$ cat config.mk
export PLATFORM = ihp-sg13g2
export DESIGN_NAME = imem_loader
export DESIGN_NICKNAME = d
export VERILOG_FILES = /design/src/rtl/imem_loader.sv
export SDC_FILE = /design/constraint.sdc
export NUM_CORES = 1
export LEC_CHECK = 0
export ABC_CLOCK_PERIOD_IN_PS = 1280
export CAP_MARGIN = 20
export CELL_PAD_IN_SITES_DETAIL_PLACEMENT = 1
export CELL_PAD_IN_SITES_GLOBAL_PLACEMENT = 2
export CORE_UTILIZATION = 41
export DETAILED_ROUTE_END_ITERATION = 10
export DONT_BUFFER_PORTS = 1
export PLACE_DENSITY_LB_ADDON = 0.1
export SLEW_MARGIN = 25
export SYNTH_ARGS = -nofsm -noshare
export SYNTH_HDL_FRONTEND = slang
export SYNTH_SLANG_ARGS = --single-unit
$ cat constraint.sdc
create_clock -name clk_in -period 1.28 [get_ports clk_in]
set_clock_uncertainty 0.15 [all_clocks]
set_input_delay 0.064 -clock clk_in [delete_from_list [all_inputs] [get_ports clk_in]]
set_output_delay 0.064 -clock clk_in [all_outputs]
set_load 0.005 [all_outputs]
$ cat src/rtl/imem_loader.sv
// ---------------------------------------------------------------------------
// imem_loader
//
// Loads a program into the instruction memory from a byte stream. Bytes
// arrive over a valid/ready handshake, are packed little-endian into
// WIDTH-bit words, and each finished word is written to the imem write port
// at consecutive addresses starting from 0. While a load runs the core is
// held in reset; core_nrst is released once the last word is written.
//
// Ports:
//   clk_in          clock
//   rst_in          synchronous, active-low reset
//   start_in        one-cycle pulse to begin a load (honoured only when idle)
//   len_in          number of words to load, 1..2**INDEX, sampled with start
//   byte_valid_in   stream byte valid
//   byte_data_in    stream byte
//   byte_ready_out  a byte is accepted this cycle when also valid
//   imem_we_out     imem write enable
//   imem_addr_out   imem word address (holds when not writing)
//   imem_data_out   imem write data (holds when not writing)
//   core_nrst_out   active-low core reset, 0 = core held
//   busy_out        load in progress
//   done_out        one-cycle pulse after the last word is written
//   err_out         one-cycle pulse when start carried an invalid length
//   checksum_out    XOR of all words written in the current or last load
// ---------------------------------------------------------------------------
module imem_loader #(
    parameter int WIDTH = 32,
    parameter int INDEX = 6
) (
    input  logic             clk_in,
    input  logic             rst_in,
    input  logic             start_in,
    input  logic [INDEX:0]   len_in,
    input  logic             byte_valid_in,
    input  logic [7:0]       byte_data_in,
    output logic             byte_ready_out,
    output logic             imem_we_out,
    output logic [INDEX-1:0] imem_addr_out,
    output logic [WIDTH-1:0] imem_data_out,
    output logic             core_nrst_out,
    output logic             busy_out,
    output logic             done_out,
    output logic             err_out,
    output logic [WIDTH-1:0] checksum_out
);

    localparam int BYTES = WIDTH / 8;
    localparam int DEPTH = 2 ** INDEX;
    localparam int BCW   = (BYTES > 1) ? $clog2(BYTES) : 1;

    localparam logic [INDEX:0] DEPTH_L   = (INDEX + 1)'(DEPTH);
    localparam logic [BCW-1:0] LAST_BYTE = BCW'(BYTES - 1);

    typedef enum logic [1:0] {
        IDLE  = 2'd0,
        RECV  = 2'd1,
        WRITE = 2'd2,
        DONE  = 2'd3
    } state_t;

    state_t state_reg;
    state_t state_next;

    logic [BCW-1:0]   bcnt_reg;      // byte position within the current word
    logic [INDEX-1:0] addr_reg;      // address of the word being assembled
    logic [INDEX-1:0] len_m1_reg;    // address of the final word of this load
    logic [WIDTH-1:0] asm_reg;       // partially assembled word
    logic [INDEX-1:0] addr_out_reg;  // captured write address
    logic [WIDTH-1:0] data_out_reg;  // captured write data
    logic [WIDTH-1:0] checksum_reg;
    logic             core_nrst_reg;
    logic             err_reg;

    logic             accept;
    logic             last_byte;
    logic             last_word;
    logic             len_ok;
    logic [WIDTH-1:0] word_next;

    assign accept    = byte_ready_out && byte_valid_in;
    assign last_byte = (bcnt_reg == LAST_BYTE);
    assign last_word = (addr_reg == len_m1_reg);
    assign len_ok    = (len_in != '0) && (len_in <= DEPTH_L);

    // Assembled word including the byte on the bus: only the lane selected
    // by the byte counter takes the new byte, other lanes keep their value.
    genvar gi;
    generate
        for (gi = 0; gi < BYTES; gi++) begin : g_lane
            assign word_next[8*gi +: 8] = (bcnt_reg == BCW'(gi)) ? byte_data_in
                                                                 : asm_reg[8*gi +: 8];
        end
    endgenerate

    // State register
    always_ff @(posedge clk_in) begin
        if (!rst_in) begin
            state_reg <= IDLE;
        end else begin
            state_reg <= state_next;
        end
    end

    // Next-state logic
    always_comb begin
        state_next = state_reg;
        case (state_reg)
            IDLE:    if (start_in && len_ok) state_next = RECV;
            RECV:    if (accept && last_byte) state_next = WRITE;
            WRITE:   state_next = last_word ? DONE : RECV;
            DONE:    state_next = IDLE;
            default: state_next = IDLE;
        endcase
    end

    // State-decoded outputs
    always_comb begin
        byte_ready_out = 1'b0;
        imem_we_out    = 1'b0;
        busy_out       = 1'b0;
        done_out       = 1'b0;
        case (state_reg)
            RECV: begin
                byte_ready_out = 1'b1;
                busy_out       = 1'b1;
            end
            WRITE: begin
                imem_we_out = 1'b1;
                busy_out    = 1'b1;
            end
            DONE:    done_out = 1'b1;
            default: ;
        endcase
    end

    // Datapath. The write address/data are captured on the edge that takes
    // the last byte of a word, so the imem port only changes when a new word
    // is about to be written and otherwise holds its previous value.
    always_ff @(posedge clk_in) begin
        if (!rst_in) begin
            bcnt_reg      <= '0;
            addr_reg      <= '0;
            len_m1_reg    <= '0;
            asm_reg       <= '0;
            addr_out_reg  <= '0;
            data_out_reg  <= '0;
            checksum_reg  <= '0;
            core_nrst_reg <= 1'b0;
            err_reg       <= 1'b0;
        end else begin
            err_reg <= 1'b0;
            case (state_reg)
                IDLE: begin
                    if (start_in) begin
                        if (len_ok) begin
                            // len_in is 1..DEPTH so len-1 always fits INDEX bits
                            len_m1_reg    <= INDEX'(len_in - 1'b1);
                            addr_reg      <= '0;
                            bcnt_reg      <= '0;
                            checksum_reg  <= '0;
                            core_nrst_reg <= 1'b0;
                        end else begin
                            err_reg <= 1'b1;
                        end
                    end
                end
                RECV: begin
                    if (accept) begin
                        asm_reg <= word_next;
                        if (last_byte) begin
                            bcnt_reg     <= '0;
                            addr_out_reg <= addr_reg;
                            data_out_reg <= word_next;
                        end else begin
                            bcnt_reg <= bcnt_reg + 1'b1;
                        end
                    end
                end
                WRITE: begin
                    checksum_reg <= checksum_reg ^ data_out_reg;
                    if (last_word) begin
                        // release lands on the DONE cycle
                        core_nrst_reg <= 1'b1;
                    end else begin
                        addr_reg <= addr_reg + 1'b1;
                    end
                end
                default: ;
            endcase
        end
    end

    assign imem_addr_out = addr_out_reg;
    assign imem_data_out = data_out_reg;
    assign checksum_out  = checksum_reg;
    assign core_nrst_out = core_nrst_reg;
    assign err_out       = err_reg;

endmodule

==> results of run 1 <==
[Yosys cell counts]
| cell type | instances |
|---|---|
| or2_2 | 1 |
| buf_16 | 2 |
| a21oi_2 | 1 |
| a21o_1 | 17 |
| or4_1 | 2 |
| tiehi | 1 |
| nor3_2 | 3 |
| o21ai_1 | 47 |
| nor2_2 | 3 |
| mux2_1 | 16 |
| nand2b_1 | 19 |
| nor2_1 | 27 |
| inv_1 | 25 |
| buf_4 | 6 |
| buf_1 | 29 |
| a21oi_1 | 91 |
| xnor2_1 | 2 |
| nor4_1 | 1 |
| and2_1 | 6 |
| nand2_1 | 110 |
| xor2_1 | 7 |
| dfrbpq_1 | 112 |
| a22oi_1 | 17 |
| buf_8 | 8 |
| buf_2 | 10 |
| nand3b_1 | 33 |
| nand4_1 | 7 |
| nor4_2 | 2 |
| nor3_1 | 24 |
| nand3_1 | 5 |
| nor2b_1 | 6 |
| or2_1 | 2 |
[path summary, 6_finish.rpt]
check,to,slack [ns]
hold / removal,len_m1_reg[0],-0.24
setup reg to reg,len_m1_reg[5],0.05
setup / recovery,len_m1_reg[5],0.05
hold reg to reg,imem_data_out[5],0.14
[timing repair]
action | 4_1_cts | 5_1_grt
endpoints found under the setup margin | 24 | 93
pin swaps | 1 | 10
setup buffers | 2 | 11
cloned | 0 | 0
hold endpoints to repair | 54 | 2
resized for setup | 2 | 34
[through the flow]
step           worst slack [ns]  total power, mW
3_3_place_gp           0.003651            5.109
6_report                0.05391            8.024
5_1_grt                -0.03683            8.262
4_1_cts                0.003613            8.077
2_1_floorplan            0.1036            5.057
3_5_place_dp           -0.04325            5.117
[cells by family (layout without fill, tap and decap cells)]
| group | Yosys count | count (layout) | synth area share |
|---|---|---|---|
| AO/OA/AOI/OAI | 173 | 173 | 0.1570 |
| XOR/XNOR | 9 | 9 | 0.01231 |
| buffers and inverters | 80 | 163 | 0.07573 |
| flip-flops | 112 | 112 | 0.5170 |
| multiplexers | 16 | 16 | 0.02735 |
| other | 1 | 112 | 0.0006838 |
| AND/OR/NAND/NOR | 251 | 251 | 0.2099 |
[worst register-to-register path, delay by kind of cell, from the launching register on]
kind	cells	stage delay, ns
AND/OR/NAND/NOR	4	0.55
flip-flops	1	0.20
buffers and inverters	2	0.19
[report_power, final]
part	switching, mW	internal [mW]	total (mW)
clock	1.00	1.87	2.87
combinational	0.217	0.153	0.370
sequential	0.0122	4.77	4.78
total	1.23	6.80	8.02
[layout make-up]
type	count	area [sq um]	share of cell area
Sequential cell	112	5492	0.4265
Multi-Input combinational cell	449	4356	0.3383
Timing Repair Buffer	121	1326	0.1030
Tie cell	112	812.9	0.06313
Clock buffer	17	749.3	0.05819
Inverter	25	139.7	0.01085
[routing by layer]
layer	part of all wire	wire length [microns]	track usage
Metal5	0	0	0
Metal4	0.012	272	0
Metal3	0.42	9833	0.1198
Metal2	0.57	13160	0.2133
==> summary.txt, run 1 <==
Status
  – Status: finished, violations left
  – Failing checks: negative hold slack, max-fanout violations

Die
  – Die Y: 195.9 microns
  – Die W: 195.9 microns
  – Starting density of the core: 0.4170
  – Total core area: 25450 sq um
  – Die ar.: 38380 sq um
  – IO Count: 95
  – N_taps: 0
  – Num rows: 42

Setup path
  – R2R depth: 6
  – Setup crit start kind: flop
  – CP delay by family, top: simple AND/OR/NAND/NOR gates
  – Cell Chain, Critical Path: inv_2 > nand2_1 > or4_1 > buf_2 > nor2b_1 > nor3_1
  – Reg-to-reg startpoint: state_reg[0]
  – Cell count along the critical path: 6
  – Slowest stage delay, CP: 0.28 ns
  – Data required, critical path: between 1 and 1.5 ns
  – Launch point of the worst path: state_reg[0]
  – CP Capture Type: flop
  – Worst path bufs/invs: 2
  – Crit-path max FO: 7
  – Crit path max-delay cell type: or4_1
  – WP data arrival: 1.24 ns
  – Worst Path Class, Setup: flop to flop

Timing
  – Final Cycle Share: 0.9579
  – Fin crit period: 1.226 ns
  – # setup viols final: 0
  – Rel. slew slack: 0.9172
  – Setup TNS: 0 ns
  – Max-fanout violation count: 1
  – Fmax: 815.6 MHz
  – Unrepaired setup endpoints after global routing: true
  – Max-slew violation count: 0
  – Worst Max-Slew Pin Slew: 0.2077 ns
  – Hold WS: -0.2380 ns
  – Final Hold Vio Count: 2

Layout
  – Commonest cells after routing, fill and taps aside: tiehi (112), dfrbpq_1 (109), nand2_1 (107), a21oi_1 (88), buf_1 (62)
  – Share of cells above drive strength 1: 0.09330
  – Fin nets: about 860
  – Fill cells: 1734
  – Final instance area: between 10000 and 15000 sq um
  – Antenna cell count: 0
  – Most common cell after layout, fill and taps aside: tiehi
  – Fin util: 0.5059
  – Finished Layout Cells: 836
  – Area Overhead vs Synth: 21.32%

Power
  – Peak VDD IR: 5405 uV
  – PwrDens: 623.2 nW/um^2
  – Static leakage: 771.5 nW

Clocking
  – H-tree depth: 4
  – TritonCTS clock tree: done
  – CTS Buf Count: 17
  – Worst-path clk slew: 0.03 ns
  – Root Buffer: buf_8
  – Clock Latency Late Sink: ~0.3 ns
  – Cts hold-fix bufs: 22
  – Worst-case clock buffer depth: 2
  – CTS sink cnt: 112

Global routing
  – Initial antenna violation count: 0
  – Vias in the first global route: just under 5000
  – Pin count of the biggest net entering global routing: 17
  – First-pass GRT wire length: 35470 microns
  – All-layer global routing usage: 0.08060
  – Gr ovfl total: 0

Synth
  – Gate Count Post-Synth: 642
  – Synthesized flop and latch total: 112
  – Yosys warns: 1
  – Cell taking the most area after synthesis: dfrbpq_1
  – Syn_area_per_cell: approximately 17 sq um
  – Synthesized area: 10610 sq um
  – Ranking of synthesized cells by area: dfrbpq_1 (52%), a21oi_1 (7.8%), nand2_1 (7.5%)
  – Seq/Total Area, Yosys: 0.5170
  – Count of different cell masters after synthesis: 32
  – Area share of the largest cell type after synthesis: 0.5170

Route
  – Post-route ant nets: 0
  – Post-DR vias/cell: 5.767
  – Vias: around 4800
  – WL/cell: ~28 microns
  – Iter 0 DRT Violations: between 200 and 250
  – Total routed wirelength: about 23000 microns
  – DRC viols: 0
  – Pre-antenna DRT Iters: 4

Hold path
  – Hold crit path type: input port to flop
  – Hold depth: 2
  – Hold Crit Start: len_in[0]

Placement
  – DP Area: 11520 sq um
  – HPWL after DPL: 17570 microns
  – Placer Congestion: 0.5044
  – Port Buffers: 0
  – Placed cell count: 784

Job
  – Max_cap viols: 0
Note: power is estimated with default switching activity, not from simulation.
==> run 2: changes to the inputs <==
--- a/config.mk
+++ b/config.mk
@@ -5,13 +5,13 @@
 export SDC_FILE = /design/constraint.sdc
 export NUM_CORES = 1
 export LEC_CHECK = 0
-export ABC_CLOCK_PERIOD_IN_PS = 1280
 export CAP_MARGIN = 20
 export CELL_PAD_IN_SITES_DETAIL_PLACEMENT = 1
 export CELL_PAD_IN_SITES_GLOBAL_PLACEMENT = 2
 export CORE_UTILIZATION = 41
 export DETAILED_ROUTE_END_ITERATION = 10
 export DONT_BUFFER_PORTS = 1
+export HOLD_SLACK_MARGIN = 0.03
 export PLACE_DENSITY_LB_ADDON = 0.1
 export SLEW_MARGIN = 25
 export SYNTH_ARGS = -nofsm -noshare
==> run 2 against run 1 <==
  * Global-route usage barely moved
  * Largest power group unchanged
  * Worst setup slack lost 0.051 ns
  * Power hardly changed
  * The flow still finishes with violations (negative hold slack, max-fanout violations)
  * Sequential share of layout area shrank 0.15 points
  * Final cell count is 0.24% higher
  * Non-clock buffer count grew 2
  * Largest cell class unchanged
  * Worst hold slack barely moved
  * Cell area rose by 0.31%
  * Core utilization up 0.16 points
  * Clock power is essentially flat
  * Wire length increased by 0.49%
  * Critical endpoint is now bcnt_reg[1]
==> summary.txt, run 2 (synthesized netlist as in run 1, its figures left out) <==
Placement
  – Placed cell count: 784
  – Placer Congestion: 0.5044
  – Port Buffers: 0
  – HPWL after DPL: 17570 microns

Timing
  – Hold WS: -0.2378 ns
  – Fmax: between 700 and 800 MHz
  – Setup TNS: 0 ns
  – Unrepaired setup endpoints after global routing: true
  – Final Cycle Share: 0.9981
  – Rel. slew slack: 0.9215
  – Final Hold Vio Count: 2
  – Max-fanout violation count: 1
  – Worst Max-Slew Pin Slew: 0.1969 ns
  – Fin crit period: 1.278 ns
  – # setup viols final: 0
  – Max-slew violation count: 0

Route
  – Metal4 WL: ~130 microns
  – Metal3 WL: 9903 microns
  – Pre-antenna DRT Iters: 6
  – WL/cell: around 28 microns
  – Post-DR vias/cell: 5.759
  – Post-route ant nets: 0
  – DRC viols: 0
  – Vias: about 4800
  – Metal2 WL: approximately 13000 microns
  – Iter 0 DRT Violations: 230
  – Total routed wirelength: roughly 23000 microns

Clocking
  – CTS sink cnt: 112
  – Worst-case clock buffer depth: 2
  – Root Buffer: buf_8
  – H-tree depth: 4
  – Worst-path clk slew: 0.03 ns
  – TritonCTS clock tree: done
  – Clock Latency Late Sink: roughly 0.30 ns
  – Cts hold-fix bufs: 25
  – CTS Buf Count: 17

Setup path
  – Crit-path max FO: 5
  – CP Capture Type: flop
  – WP data arrival: 1.30 ns
  – Setup crit start kind: input port
  – Critical path endpoint: bcnt_reg[1]
  – R2R Setup Slk: 0.03 ns
  – R2R depth: 7
  – RR Endpoint: bcnt_reg[1]
  – Data required, critical path: around 1.3 ns
  – Worst Path Class, Setup: input port to flop
  – Launch point of the worst path: len_in[5]
  – Reg-to-reg startpoint: state_reg[0]

Hold path
  – Hold crit path type: input port to flop
  – Hold Crit Start: len_in[0]

Die
  – Die Y: 195.9 microns
  – Die ar.: 38380 sq um
  – Starting density of the core: 0.4170
  – IO Count: between 90 and 100
  – N_taps: 0
  – Total core area: 25450 sq um
  – Die W: approximately 200 microns
  – Num rows: 42

Power
  – Static leakage: between 700 and 800 nW
  – Peak VDD IR: 26950 uV
  – PwrDens: between 600 and 700 nW/um^2

Layout
  – Fin nets: 859
  – Fin util: 0.5075
  – Finished Layout Cells: 838
  – Commonest cells after routing, fill and taps aside: tiehi (112), dfrbpq_1 (110), nand2_1 (106), a21oi_1 (88), buf_1 (60)
  – Most common cell after layout, fill and taps aside: tiehi
  – Share of cells above drive strength 1: 0.09427
  – Area Overhead vs Synth: 21.69%
  – Antenna cell count: 0

Status
  – Status: finished, violations left
  – Failing checks: negative hold slack, max-fanout violations

Global routing
  – Initial antenna violation count: 0
  – First-pass GRT wire length: 35600 microns
  – Gr ovfl total: 0
  – Vias in the first global route: 4970
  – All-layer global routing usage: 0.08093
  – Pin count of the biggest net entering global routing: 17

Job
  – Max_cap viols: 0
run 2: how the worst min path moves through the flow:
stage               cells past startpoint           endpoint  slack [ns]
detailed placement                      2  imem_data_out[24]        0.03
global placement                        2        asm_reg[18]        0.03
finish                                  2      len_m1_reg[0]       -0.24
global route                            2      len_m1_reg[0]       -0.25
CTS                                     2      len_m1_reg[0]       -0.25
floorplan                               2            err_out        0.01
run 2: per-stage QoR:
step / cell area, sq um / setup slack (ns) / total power [mW]
detailed placement: 11520 / -0.04325 / 5.117
floorplan: 11420 / 0.1036 / 5.057
global placement: 11520 / 0.003651 / 5.109
global route: 12920 / -0.05989 / 8.269
finish: 12920 / 0.002441 / 8.029
CTS: 12690 / 0.003635 / 8.082
run 2: routing by layer:
layer	GRT usage	vias to the layer above	part of all wire
Metal1	-	2567	-
Metal3	0.1211	31	0.42
Metal2	0.2131	2228	0.57
Metal4	0	0	0.0057
Metal5	0	-	0
run 2: final cells by class:
class	count	area [sq um]
multi-input cells	449	4360
flip-flops and latches	112	5490
repair buffers	123	1364
fillers	1728	12540
inverters	25	139.7
clock buffers	17	749.3
tie cells	112	812.9
run 2: power breakdown:
part	internal (mW)	switching, mW	total (mW)
combinational	0.158	0.219	0.378
clock	1.87	0.996	2.87
sequential	4.77	0.0119	4.78
total	6.80	1.23	8.03
run 2: worst max-delay path: stages:
cell and delay [ns]:
dlygate4sd3_1 0.39, nor4_2 0.19, or4_1 0.19, buf_1 0.12, buf_1 0.11, nand3_1 0.13
a21oi_1 0.10
run 2: repair_timing:
action | CTS | global route
setup endpoints to repair | 24 | 90
pin swaps | 1 | 8
cloned | 0 | 0
resized for setup | 2 | 33
setup buffers | 2 | 10
hold endpoints to repair | 71 | 2
